$ cat config.mk
export PLATFORM = asap7
export DESIGN_NAME = display_num
export DESIGN_NICKNAME = d
export VERILOG_FILES = /design/src/rtl/display_num.sv
export SDC_FILE = /design/constraint.sdc
export NUM_CORES = 1
export LEC_CHECK = 0
export BUFFER_PORTS_ARGS = -buffer_cell BUFx3_ASAP7_75t_R
export CAP_MARGIN = 20
export CORE_MARGIN = 2.5
export CORE_UTILIZATION = 60
export CORNER = TC
export DETAILED_ROUTE_END_ITERATION = 10
export MAX_ROUTING_LAYER = M5
export PLACE_DENSITY = 0.83
export SYNTH_ARGS = -nofsm -noshare
export SYNTH_HDL_FRONTEND = slang
export SYNTH_SLANG_ARGS = --single-unit
$ cat constraint.sdc
# times in ps, capacitances in fF
create_clock -name clock -period 670 [get_ports clock]
set_input_delay 33.5 -clock clock [delete_from_list [all_inputs] [get_ports clock]]
set_output_delay 33.5 -clock clock [all_outputs]
set_load 2 [all_outputs]
$ cat src/rtl/display_num.sv
// Binary to seven-segment decimal display driver using a double-dabble converter.
// Optional leading-zero blanking when DISPLAY_NUM_BLANK_EN is defined.
module display_num #(
    parameter int unsigned WIDTH  = 16,
    parameter int unsigned DIGITS = 5
) (
    input  logic                  clock,
    input  logic                  reset,
    input  logic                  start,
    input  logic [WIDTH-1:0]      binary,
    output logic                  busy,
    output logic                  done,
    output logic [7*DIGITS-1:0]   seg
);

    localparam int unsigned BCDW = 4 * DIGITS;
    localparam int unsigned SEGW = 7 * DIGITS;
    localparam int unsigned CW   = $clog2(WIDTH + 1);

    // True when DIGITS decimal digits can hold the largest WIDTH-bit value.
    function automatic bit digits_legal();
        longint unsigned lim;
        longint unsigned p;
        lim = (64'd1 << WIDTH) - 64'd1;
        p   = 64'd1;
        for (int unsigned i = 0; i < DIGITS; i++) begin
            if (p <= lim) p = p * 64'd10;
        end
        return p > lim;
    endfunction

    if (!digits_legal()) begin : g_bad_digits
        $error("display_num: DIGITS too small for WIDTH");
    end

    function automatic logic [6:0] seg_enc(input logic [3:0] n);
        case (n)
            4'd0:    return 7'h40;
            4'd1:    return 7'h79;
            4'd2:    return 7'h24;
            4'd3:    return 7'h30;
            4'd4:    return 7'h19;
            4'd5:    return 7'h12;
            4'd6:    return 7'h02;
            4'd7:    return 7'h78;
            4'd8:    return 7'h00;
            4'd9:    return 7'h10;
            default: return 7'h7F;
        endcase
    endfunction

    typedef enum logic [1:0] {IDLE, CONVERT, UPDATE} state_t;

    state_t            state_q, state_d;
    logic [WIDTH-1:0]  sr_q, sr_d;
    logic [BCDW-1:0]   bcd_q, bcd_d, bcd_adj;
    logic [CW-1:0]     cnt_q, cnt_d;
    logic              busy_q, busy_d;
    logic              done_q, done_d;
    logic [SEGW-1:0]   seg_q, seg_d, seg_new;
`ifdef DISPLAY_NUM_BLANK_EN
    logic              seen;
`endif

    // Next-state, datapath and output logic.
    always_comb begin
        state_d = state_q;
        sr_d    = sr_q;
        bcd_d   = bcd_q;
        cnt_d   = cnt_q;
        busy_d  = busy_q;
        done_d  = 1'b0;
        seg_d   = seg_q;
        bcd_adj = bcd_q;
        seg_new = '1;
`ifdef DISPLAY_NUM_BLANK_EN
        seen    = 1'b0;
`endif

        for (int i = 0; i < int'(DIGITS); i++) begin
            if (bcd_q[4*i +: 4] >= 4'd5) bcd_adj[4*i +: 4] = bcd_q[4*i +: 4] + 4'd3;
            seg_new[7*i +: 7] = seg_enc(bcd_q[4*i +: 4]);
        end

`ifdef DISPLAY_NUM_BLANK_EN
        // Blank every digit above the most significant nonzero one; digit 0 always shows.
        for (int i = int'(DIGITS) - 1; i > 0; i--) begin
            if (bcd_q[4*i +: 4] != 4'd0) seen = 1'b1;
            if (!seen) seg_new[7*i +: 7] = 7'h7F;
        end
`endif

        case (state_q)
            IDLE: begin
                if (start) begin
                    sr_d    = binary;
                    bcd_d   = '0;
                    cnt_d   = '0;
                    busy_d  = 1'b1;
                    state_d = CONVERT;
                end
            end
            CONVERT: begin
                {bcd_d, sr_d} = {bcd_adj, sr_q} << 1;
                cnt_d = cnt_q + CW'(1);
                if (cnt_q == CW'(WIDTH - 1)) state_d = UPDATE;
            end
            UPDATE: begin
                seg_d   = seg_new;
                done_d  = 1'b1;
                busy_d  = 1'b0;
                state_d = IDLE;
            end
            default: state_d = IDLE;
        endcase
    end

    always_ff @(posedge clock or negedge reset) begin
        if (!reset) begin
            state_q <= IDLE;
            sr_q    <= '0;
            bcd_q   <= '0;
            cnt_q   <= '0;
            busy_q  <= 1'b0;
            done_q  <= 1'b0;
            seg_q   <= '1;
        end else begin
            state_q <= state_d;
            sr_q    <= sr_d;
            bcd_q   <= bcd_d;
            cnt_q   <= cnt_d;
            busy_q  <= busy_d;
            done_q  <= done_d;
            seg_q   <= seg_d;
        end
    end

    assign busy = busy_q;
    assign done = done_q;
    assign seg  = seg_q;

endmodule
==> metrics.md, run 1 <==
| Metric | Value |
|---|---|
| Syn-to-layout area delta | 14.4% |
| Final Hold Fails | 0 |
| Yosys reg bits | 80 |
| Fraction of registers with async set or reset after synthesis | 100% |
| Port Buffers | 55 |
| Post-cts sizing count | 0 |
| Top post-synthesis cells by area | DFFASRHQNx1 (45%), AOI21x1 (6.2%), AO21x1 (5.3%) |
| Post-CTS setup buffers | 0 |
| IO Pins | 56 |
| Compound-gate portion of the synthesized area | 28.4% |
| Final Util | 71.5% |
| Gr usage total | 8.05% |
| CTS buffer count | 9 |
| Worst vdd ir | 3.40 mV |
| Mapped Area | 67.9 sq um |
| Switching Share | 40.4% |
| Commonest cells in the netlist | DFFASRHQNx1 (80), INVx1 (71), AO21x1 (41), AOI21x1 (36), BUFx2 (34) |
| Clock Tree Root | BUFx2 |
| Post-route insts no fill | 689 |
| Vias per cell | 6.80 |
| Total net switching power | 0.285 mW |
| DR vias | 4684 |
| ANT nets after route | 0 |
| Max_slew headroom | 29.9% |
| Drt wl/cell | 1.80 um |
| Vias in the first global route | 4233 |
| Die height | 15.6 um |
| Critical path arrival | 447 ps |
| H-tree depth | 3 |
| Fillers | 595 |
| Sequential Power Share | 40.0% |
| Layout cell share with drive strength beyond 1 | 30.2% |
| FP Rows | 38 |
| CTS Hold Bufs | 15 |
| Placed Cells | 657 |
| Biggest area consumer among synthesized cells | DFFASRHQNx1 |
| Clk pwr share | 10.4% |
| Pre-antenna DRT Iters | 4 |
| Fmax | 2480 MHz |
| Synth top area share | 44.7% |
| Max FO, Critical Path | 29 |
| Drt drc | 0 |
| Setup CP Type | reg -> reg |
| Final #Nets | 628 |
| Max_cap viols | 0 |
| Int Pwr | 0.421 mW |
| PD cells | 9110 mW/mm^2 |
| Unrepaired setup endpoints after global routing | no |
| Synth Instances | 486 |
| Avg Inst Size Synth | 0.140 sq um |
| Syn. warnings | 1 |
| Finished Cell Area | 77.6 sq um |
| Initial DRC count | 156 |
| Main synth FF type | DFFASRHQNx1 |
| Slew Viols, Final | 0 |
| CP Data Required Time | 714 ps |
| Routability cong. | 0.542 |
| Fin crit period | 403 ps |
| Dpl hpwl | 892 um |
| Clk sink count | 80 |
| Register area share after synthesis | 44.7% |
| Worst-path clk slew | 35 ps |
| Outcome | finished, final reports clean |
| Core area | 109 sq um |
| Initial Utilization | 62.5% |
| Combinational power share | 49.6% |
| TritonCTS clock tree | built |
| Slew @ Worst Pin | 224 ps |
| Cell Area, Placed | 75.1 sq um |
| Crit path capture type | register |
| Setup_tns | 0 ps |
| Final period util | 60.2% |
| Die ar. | 244 sq um |
| Distinct cells, synth | 34 |
| Top-count cell post-synth | DFFASRHQNx1 |
| Clk_skew | 4.94 ps |
| Adder-Cell Fraction of Synth Area | 0% |
| Simple logic cell fraction of the synthesized area | 14.6% |
| Diodes inserted | 0 |
| Leak pwr | 54.8 nW |
| CP Launch Type | register |
| Worst hold path class | in -> async |
| Largest net degree at the start of global routing | 49 |
| Global-route wire length before repair | 2040 um |
| Die W | 15.6 um |
| Final WL | 1240 um |
| Worst-Skew Late Latency | 65 ps |
| CTS max path bufs | 2 |
| Xor/xnor share of the synthesized area | 2.13% |
| Grt total ovfl | 0 |
| Final setup vio count | 0 |
| Largest family of logic cells by synthesized area | compound AO/OA/AOI/OAI gates |
-- final timing paths --
kind,from,end,slack [ps],cells past startpoint
worst min register to register,seg[16]$_DFFE_PN1P_,seg[16]$_DFFE_PN1P_,54,1
max in group asynchronous,reset,seg[31]$_DFFE_PN1P_,488,3
worst min-delay path,reset,done$_DFF_PN0_,11,2
min in group clock,binary[8],sr_q[8]$_DFFE_PN0P_,17,5
worst max-delay path,state_q[1]$_DFFE_PN0P_,seg[33]$_DFFE_PN1P_,267,5
worst max register to register,state_q[1]$_DFFE_PN0P_,seg[33]$_DFFE_PN1P_,267,5
-- worst max-delay path, stage by stage, from the launching register on --
cell	delay, ps
DFFASRHQNx1	123
INVx2	73
NAND2x2	31
INVx2	48
OA211x2	69
AOI21x1	13
-- sequential cells by signal, summed over array words and instances, names as in the netlist --
register and flops:
seg 35, bcd_q 20, sr_q 16, cnt_q 5
state_q 2, busy 1, done 1
-- placed cells by master, fill, tap and decap left out --
cell type and instances:
AND2x2 9, NAND2x1 19, XOR2x2 3, BUFx8 2
INVx1 71, BUFx3 58, DFFASRHQNx1 80, AOI21x1 36
OR3x1 22, INVx8 1, OR4x1 2, NAND2x2 1
NOR2x1 8, NAND3x1 4, OA211x2 23, OR2x2 15
NOR2x2 1, AO21x1 41, AND2x4 1, AO22x1 1
AO32x1 10, OAI21x1 13, OA22x2 3, XNOR2x2 6
OAI22x1 10, AND4x1 8, AO21x2 1, AND3x1 16
BUFx2 30, OA21x2 29, TIEHIx1 80, INVx2 2
AOI22x1 7
-- power groups by stage --
stage               Clock (mW)  Combinational, mW  Sequential, mW
finish                  0.0735              0.351           0.283
global route            0.0786              0.369           0.288
CTS                     0.0744              0.352           0.282
detailed placement           0              0.350           0.287
global placement             0              0.344           0.285
floorplan                    0              0.353           0.236
-- layer usage --
metal	GRT usage [%]	part of all wire, %	wire length [um]	up-vias
M6	-	0	0	0
M2	13.8	35	441	2531
M5	1.48	2.0	25	0
M1	-	-	-	1809
M7	-	0	0	-
M3	12.5	51	628	310
M4	2.29	12	148	34
-- cell type report --
cell class | count | area, sq um | area share, %
clock buffers | 15 | 1.30 | 1.67
inverters | 74 | 3.37 | 4.34
tie cells | 80 | 3.50 | 4.51
multi-input cells | 289 | 30.6 | 39.4
well taps | 76 | 2.22 | 2.86
flip-flops and latches | 80 | 30.3 | 39.1
repair buffers | 75 | 6.31 | 8.13
-- kinds of logic (layout without fill, tap and decap cells) --
group / Yosys count / in the layout
flip-flops: 80 / 80
buffers and inverters: 116 / 164
AND/OR/NAND/NOR: 106 / 106
AO/OA/AOI/OAI: 174 / 174
other: 1 / 80
XOR/XNOR: 9 / 9
-- through the flow --
| stage | total power, mW | setup WS, ps | hold slack, ps |
|---|---|---|---|
| after floorplan | 0.589 | 449 | 6.83 |
| after global placement | 0.629 | 286 | 56.6 |
| after detailed placement | 0.637 | 283 | 56.9 |
| after CTS | 0.709 | 277 | 0.759 |
| after global routing | 0.736 | 250 | 8.54 |
| final | 0.707 | 267 | 10.9 |
Power figures use the tool's default switching activity.
==> inputs of run 2 (changes only) <==
--- a/config.mk
+++ b/config.mk
@@ -8,11 +8,11 @@
 export BUFFER_PORTS_ARGS = -buffer_cell BUFx3_ASAP7_75t_R
 export CAP_MARGIN = 20
 export CORE_MARGIN = 2.5
-export CORE_UTILIZATION = 60
+export CORE_UTILIZATION = 54
 export CORNER = TC
 export DETAILED_ROUTE_END_ITERATION = 10
 export MAX_ROUTING_LAYER = M5
-export PLACE_DENSITY = 0.83
+export PLACE_DENSITY = 0.79
 export SYNTH_ARGS = -nofsm -noshare
 export SYNTH_HDL_FRONTEND = slang
 export SYNTH_SLANG_ARGS = --single-unit
==> constraint.sdc (replaced) <==
# times in ps, capacitances in fF
create_clock -name clock -period 330 [get_ports clock]
set_input_delay 16.5 -clock clock [delete_from_list [all_inputs] [get_ports clock]]
set_output_delay 16.5 -clock clock [all_outputs]
set_load 2 [all_outputs]
==> run 2 against run 1 <==
Against the previous run: clock power grew to 2.7 times the previous value; first-iteration DRC count is 3.8% higher; clock skew fell by 1.0 ps; critical path type unchanged; hold slack got worse by 5.4 ps; global-route usage fell by 0.35 points; sequential share of layout area is 0.71 points lower; combinational power is 110% higher; highest routed layer unchanged.
==> metrics.md, run 2 (synthesis gave the netlist of run 1 again) <==
| Metric | Value |
|---|---|
| Outcome | finished, final reports clean |
| CP Launch Type | register |
| Dpl hpwl | 894 um (+0.28%) |
| Leak pwr | 57.2 nW (+4.4%) |
| Port Buffers | 55 (unchanged) |
| Reg-to-reg startpoint | state_q[0]$_DFFE_PN0P_ |
| WHS Endpoint | sr_q[0]$_DFFE_PN0P_ |
| Most frequent cells in the layout | DFFASRHQNx1 (80), TIEHIx1 (80), INVx1 (71) |
| H-tree depth | 3 (unchanged) |
| Largest net degree at the start of global routing | 53 (+8.2%) |
| Clk sink count | 80 (unchanged) |
| Slew Viols, Final | 0 (unchanged) |
| Die W | 16.2 um (+3.7%) |
| Setup CP Type | reg -> reg |
| Critical Path, Cell by Cell | INVx8 > OA21x2 > OA211x2 > AOI21x1 |
| IO Pins | 56 (unchanged) |
| CTS max path bufs | 2 (unchanged) |
| DR vias | 4762 (+1.7%) |
| TritonCTS clock tree | built |
| Max_slew headroom | 35.6% (+5.7 points) |
| Syn-to-layout area delta | 16.5% |
| Max_cap viols | 0 (unchanged) |
| CTS buffer count | 9 (unchanged) |
| Final WL | 1270 um (+2.3%) |
| Worst vdd ir | 9.00 mV (+160%) |
| Final Hold Fails | 0 (unchanged) |
| Initial DRC count | 162 (+3.8%) |
| Final period util | 86.0% (+26 points) |
| Final setup vio count | 0 (unchanged) |
| Worst hold path class | in -> reg |
| Reg2reg path depth | 4 (-1) |
| Max FO, Critical Path | 22 (-24%) |
| Fin crit period | 284 ps (-119 ps) |
| Clk_skew | 3.91 ps (-1.03 ps) |
| Routed length on M4 | 140 um (-5.4%) |
| Crit path capture type | register |
| WL M3 | 619 um (-1.4%) |
| Final #Nets | 635 (+1.1%) |
| Worst-Skew Late Latency | 63 ps (about the same) |
| ANT nets after route | 0 (unchanged) |
| Power, Total | 1.49 mW (+110%) |
| Final Util | 65.8% (-5.7 points) |
| Worst-path clk slew | 24 ps (-11 ps) |
| Worst flop-to-flop path endpoint | sr_q[12]$_DFFE_PN0P_ |
| R2R setup slack | 46 ps (-221 ps) |
| Diodes inserted | 0 (unchanged) |
| Die ar. | 263 sq um (+7.5%) |
| Slew @ Worst Pin | 206 ps (-18.2 ps) |
| Crit path largest cell delay | 96 ps (-27 ps) |
| Post-route insts no fill | 701 (+1.7%) |
| CP Data Required Time | 375 ps (-339 ps) |
| Pre-antenna DRT Iters | 4 (unchanged) |
| Unrepaired setup endpoints after global routing | no |
| Hold Path Origin | binary[0] |
| Post-cts sizing count | 0 (unchanged) |
| PD cells | 18800 mW/mm^2 (+110%) |
| Vias per cell | 6.79 (about the same) |
| Fillers | 630 (+5.9%) |
| FP Rows | 40 (+5.3%) |
| Wire length on M2 | 478 um (+8.4%) |
| Die height | 16.2 um (+3.7%) |
| Fmax | 3530 MHz (+42%) |
| Critical path arrival | 329 ps (-119 ps) |
| Routability cong. | 0.548 (+1.1%) |
| Drt wl/cell | 1.81 um (+0.50%) |
| Grt total ovfl | 0 (unchanged) |
| Placed Cells | 667 (+1.5%) |
| Clock Tree Root | BUFx4 |
| Global-route wire length before repair | 2070 um (+1.3%) |
| Vias in the first global route | 4238 (+0.12%) |
| Max reg flops | 35 (unchanged) |
| Hold Path Depth | 4 |
| Setup_tns | 0 ps (unchanged) |
| Drt drc | 0 (unchanged) |
| Initial Utilization | 56.5% (-6.0 points) |
| CP max stage cell | DFFASRHQNx1 |
| Gr usage total | 7.70% (-0.35 points) |
| Core area | 120 sq um (+11%) |
| Layout cell share with drive strength beyond 1 | 31.1% (+0.90 points) |
run 2: changes by cell type in the layout (fill, tap and decap cells not counted):
cell / before / now
BUFx2: 30 / 20
INVx3: 0 / 1
BUFx6f: 0 / 2
BUFx10: 0 / 2
BUFx4: 0 / 9
BUFx3: 58 / 62
run 2: final cells by class:
cell class | count | area, sq um | area share, %
Tap cell | 80 | 2.33 | 2.95
Inverter | 74 | 3.37 | 4.26
Timing Repair Buffer | 82 | 7.03 | 8.89
Clock inverter | 1 | 0.0729 | 0.0922
Multi-Input combinational cell | 289 | 30.6 | 38.7
Clock buffer | 15 | 1.82 | 2.31
Sequential cell | 80 | 30.3 | 38.4
Tie cell | 80 | 3.50 | 4.43
run 2: through the flow:
step           worst slack [ps]  hold slack (ps)  area [sq um]
2_1_floorplan               109            -10.2          71.3
3_3_place_gp               53.5             56.6          75.8
3_5_place_dp               46.8             56.2          75.8
4_1_cts                    48.6            0.467          79.0
5_1_grt                    39.4            0.424          79.0
6_report                   46.3             5.53          79.0
run 2: power by group:
| part | switching (mW) | internal (mW) |
|---|---|---|
| logic | 0.323 | 0.403 |
| registers | 0.167 | 0.400 |
| clock network | 0.0955 | 0.101 |
| total | 0.586 | 0.904 |
run 2: metal layers:
metal / vias to the layer above / global-route usage [%] / part of all wire [%]
M7: - / - / 0
M6: 0 / - / 0
M5: 0 / 1.80 / 2.5
M4: 38 / 2.26 / 11
M3: 269 / 11.4 / 49
M2: 2631 / 13.4 / 38
M1: 1824 / - / -
run 2: critical path, delay by kind of cell, from the launching register on:
family          cells  cell delay, ps
compound gates      3             137
flops               1              96
buf+inv             1              26
run 2: worst max path at each step:
stage,to,cells after the start,slack [ps],startpoint
after global routing,seg[8]$_DFFE_PN1P_,4,39,state_q[0]$_DFFE_PN0P_
after floorplan,sr_q[14]$_DFFE_PN0P_,5,109,state_q[1]$_DFFE_PN0P_
after detailed placement,seg[22]$_DFFE_PN1P_,4,47,state_q[0]$_DFFE_PN0P_
after CTS,seg[8]$_DFFE_PN1P_,4,49,state_q[0]$_DFFE_PN0P_
final,sr_q[12]$_DFFE_PN0P_,4,46,state_q[0]$_DFFE_PN0P_
after global placement,seg[33]$_DFFE_PN1P_,4,53,state_q[0]$_DFFE_PN0P_
run 2: repair_timing:
action                    CTS  global route
hold endpoints to repair   32             5
hold buffers               17             1
setup buffers               0             0
==> inputs of run 3 (changes only) <==
--- a/config.mk
+++ b/config.mk
@@ -7,7 +7,7 @@
 export LEC_CHECK = 0
 export BUFFER_PORTS_ARGS = -buffer_cell BUFx3_ASAP7_75t_R
 export CAP_MARGIN = 20
-export CORE_MARGIN = 2.5
+export CORE_MARGIN = 2
 export CORE_UTILIZATION = 54
 export CORNER = TC
 export DETAILED_ROUTE_END_ITERATION = 10
==> run 3 against run 2 <==
Against the previous run: sequential share of layout area down 0.12 points; power is 0.75% higher; highest routed layer unchanged; critical endpoint is now sr_q[9]$_DFFE_PN0P_; wire length down 0.79%.
==> metrics.md, run 3 (synthesis gave the netlist of run 1 again) <==
| Metric | Value |
|---|---|
| Syn-to-layout area delta | 16.8% |
| Largest net degree at the start of global routing | 38 (-28%) |
| CTS max path bufs | 2 (unchanged) |
| Routed length on M4 | 129 um (-7.9%) |
| Fin crit period | 292 ps (+8.54 ps) |
| Clk_skew | 3.91 ps (+0.00351 ps) |
| Vias in the first global route | 4290 (+1.2%) |
| Final #Nets | 635 (unchanged) |
| H-tree depth | 3 (unchanged) |
| Int Pwr | 0.918 mW (+1.5%) |
| Max_slew headroom | 49.3% (+14 points) |
| Final period util | 88.5% (+2.6 points) |
| Critical path arrival | 336 ps (+8 ps) |
| Combinational power share | 48.2% (-0.5 points) |
| Crit path largest cell delay | 101 ps (+5 ps) |
| Slew Viols, Final | 0 (unchanged) |
| Initial DRC count | 126 (-22%) |
| Post-route insts no fill | 701 (unchanged) |
| Total net switching power | 0.583 mW (-0.47%) |
| Max_cap viols | 0 (unchanged) |
| Most frequent cells in the layout | DFFASRHQNx1 (80), TIEHIx1 (80), INVx1 (71) |
| Worst-path clk slew | 25 ps (about the same) |
| Critical Path, Cell by Cell | INVx8 > OA21x2 > OA211x2 > AOI21x1 |
| Uppermost layer routed | M5 |
| Final Util | 66.0% (+0.21 points) |
| Outcome | finished, final reports clean |
| CP max stage cell | DFFASRHQNx1 |
| IO Pins | 56 (unchanged) |
| Placed Cells | 665 (-0.30%) |
| ANT nets after route | 0 (unchanged) |
| Worst vdd ir | 7.41 mV (-18%) |
| Layout cell share with drive strength beyond 1 | 31.1% (unchanged) |
| Post-cts sizing count | 0 (unchanged) |
| Max FO, Critical Path | 22 (unchanged) |
| Slew @ Worst Pin | 162 ps (-43.9 ps) |
| Routability cong. | 0.554 (+1.1%) |
| Die W | 15.2 um (-6.2%) |
| Setup_tns | 0 ps (unchanged) |
| CP Data Required Time | 374 ps (about the same) |
| FP Rows | 40 (unchanged) |
| Crit path capture type | register |
| Worst hold path class | in -> reg |
| Wire length on M2 | 468 um (-2.1%) |
| CTS buffer count | 9 (unchanged) |
| Worst flop-to-flop path endpoint | sr_q[9]$_DFFE_PN0P_ |
| CTS Hold Bufs | 18 (+1) |
| Power, Total | 1.50 mW (+0.75%) |
| Grt total ovfl | 0 (unchanged) |
| Die height | 15.2 um (-6.2%) |
| Reg area | 30.3 sq um (unchanged) |
| Critical path's top delay family | compound AO/OA/AOI/OAI gates |
| Clk pwr share | 13.9% (+0.7 points) |
| Fmax | 3420 MHz (-2.9%) |
| Sequential Power Share | 37.8% (-0.2 points) |
| Post-CTS setup buffers | 0 (unchanged) |
| Multi-input logic area | 30.6 sq um (unchanged) |
| Global-route wire length before repair | 2090 um (+0.72%) |
| Dpl hpwl | 866 um (-3.2%) |
| Worst setup path end | sr_q[9]$_DFFE_PN0P_ |
| Final Hold Fails | 0 (unchanged) |
| PD cells | 18900 mW/mm^2 (+0.43%) |
| CP Launch Type | register |
| Core area | 120 sq um (unchanged) |
| Unrepaired setup endpoints after global routing | no |
| Fillers | 629 (-0.16%) |
| DR vias | 4758 (-0.084%) |
| WP buf/inv | 1 (unchanged) |
| Leak pwr | 57.7 nW (+0.82%) |
| Reg-to-reg startpoint | state_q[0]$_DFFE_PN0P_ |
| Switching Share | 38.8% (-0.47 points) |
| Die ar. | 231 sq um (-12%) |
| Final WL | 1260 um (-0.79%) |
| Max reg flops | 35 (unchanged) |
| Port Buffers | 55 (unchanged) |
| Setup CP Type | reg -> reg |
| Worst-Skew Late Latency | 64 ps (about the same) |
| Critical Path Start | state_q[0]$_DFFE_PN0P_ |
| WL M3 | 631 um (+1.9%) |
| Vias per cell | 6.79 (about the same) |
| Drt drc | 0 (unchanged) |
| Clk sink count | 80 (unchanged) |
| Diodes inserted | 0 (unchanged) |
| Final setup vio count | 0 (unchanged) |
| Initial Utilization | 56.5% (unchanged) |
| TritonCTS clock tree | built |
| CP Depth | 4 (unchanged) |
| Gr usage total | 8.84% (+1.1 points) |
| R2R setup slack | 38 ps (-9 ps) |
| Reg2reg path depth | 4 (unchanged) |
| Drt wl/cell | 1.80 um (-0.79%) |
| Pre-antenna DRT Iters | 4 (unchanged) |
| Clock Tree Root | BUFx4 |
==> run 3: changes by cell type in the layout (fill, tap and decap cells not counted) <==
| cell | before | now |
|---|---|---|
| BUFx10 | 2 | 4 |
| BUFx3 | 62 | 58 |
| INVx3 | 1 | 0 |
| BUFx2 | 20 | 22 |
| BUFx8 | 2 | 1 |
| BUFx6f | 2 | 4 |
==> run 3: cell type report <==
| type | count | area share (%) |
|---|---|---|
| clock buffer | 16 | 2.59 |
| inverter | 74 | 4.25 |
| multi-input combinational | 289 | 38.6 |
| sequential | 80 | 38.2 |
| tap | 80 | 2.94 |
| tie | 80 | 4.41 |
| timing repair buffer | 82 | 8.97 |
==> run 3: power by group through the flow <==
stage,Sequential [mW],Clock (mW),Combinational (mW)
2_1_floorplan,0.479,0,0.717
3_3_place_gp,0.571,0,0.710
3_5_place_dp,0.575,0,0.720
4_1_cts,0.567,0.212,0.726
5_1_grt,0.579,0.222,0.762
6_report,0.568,0.209,0.724
==> run 3: tightest hold or removal path, stage by stage <==
cell,delay [ps]
BUFx2,15
BUFx3,16
INVx1,6
OA211x2,24
AOI21x1,8
==> run 3: worst min-delay path by stage <==
| stage | startpoint | end | slack, ps | cells past startpoint |
|---|---|---|---|---|
| 3_5_place_dp | reset | bcd_q[9]$_DFFE_PN0P_ | 50 | 1 |
| 6_report | binary[1] | sr_q[1]$_DFFE_PN0P_ | 4 | 5 |
| 4_1_cts | binary[0] | sr_q[0]$_DFFE_PN0P_ | 0.4 | 4 |
| 2_1_floorplan | reset | seg[0]$_DFFE_PN1P_ | -10 | 0 |
| 3_3_place_gp | reset | bcd_q[9]$_DFFE_PN0P_ | 49 | 1 |
| 5_1_grt | binary[1] | sr_q[1]$_DFFE_PN0P_ | 0.8 | 5 |
==> run 3: metrics by stage <==
step / hold slack (ps) / area, sq um / setup WS, ps
final: 4.33 / 79.3 / 37.8
after global routing: 0.842 / 79.3 / 29.8
after CTS: 0.432 / 79.1 / 43.2
after detailed placement: 49.8 / 75.8 / 41.3
after global placement: 48.7 / 75.8 / 45.6
after floorplan: -10.2 / 71.3 / 109
==> run 3: routing by layer <==
layer	track usage, %	vias up
M1	-	1824
M2	15.3	2617
M3	13.7	281
M4	1.98	36
M5	2.10	0
M6	-	0
M7	-	-
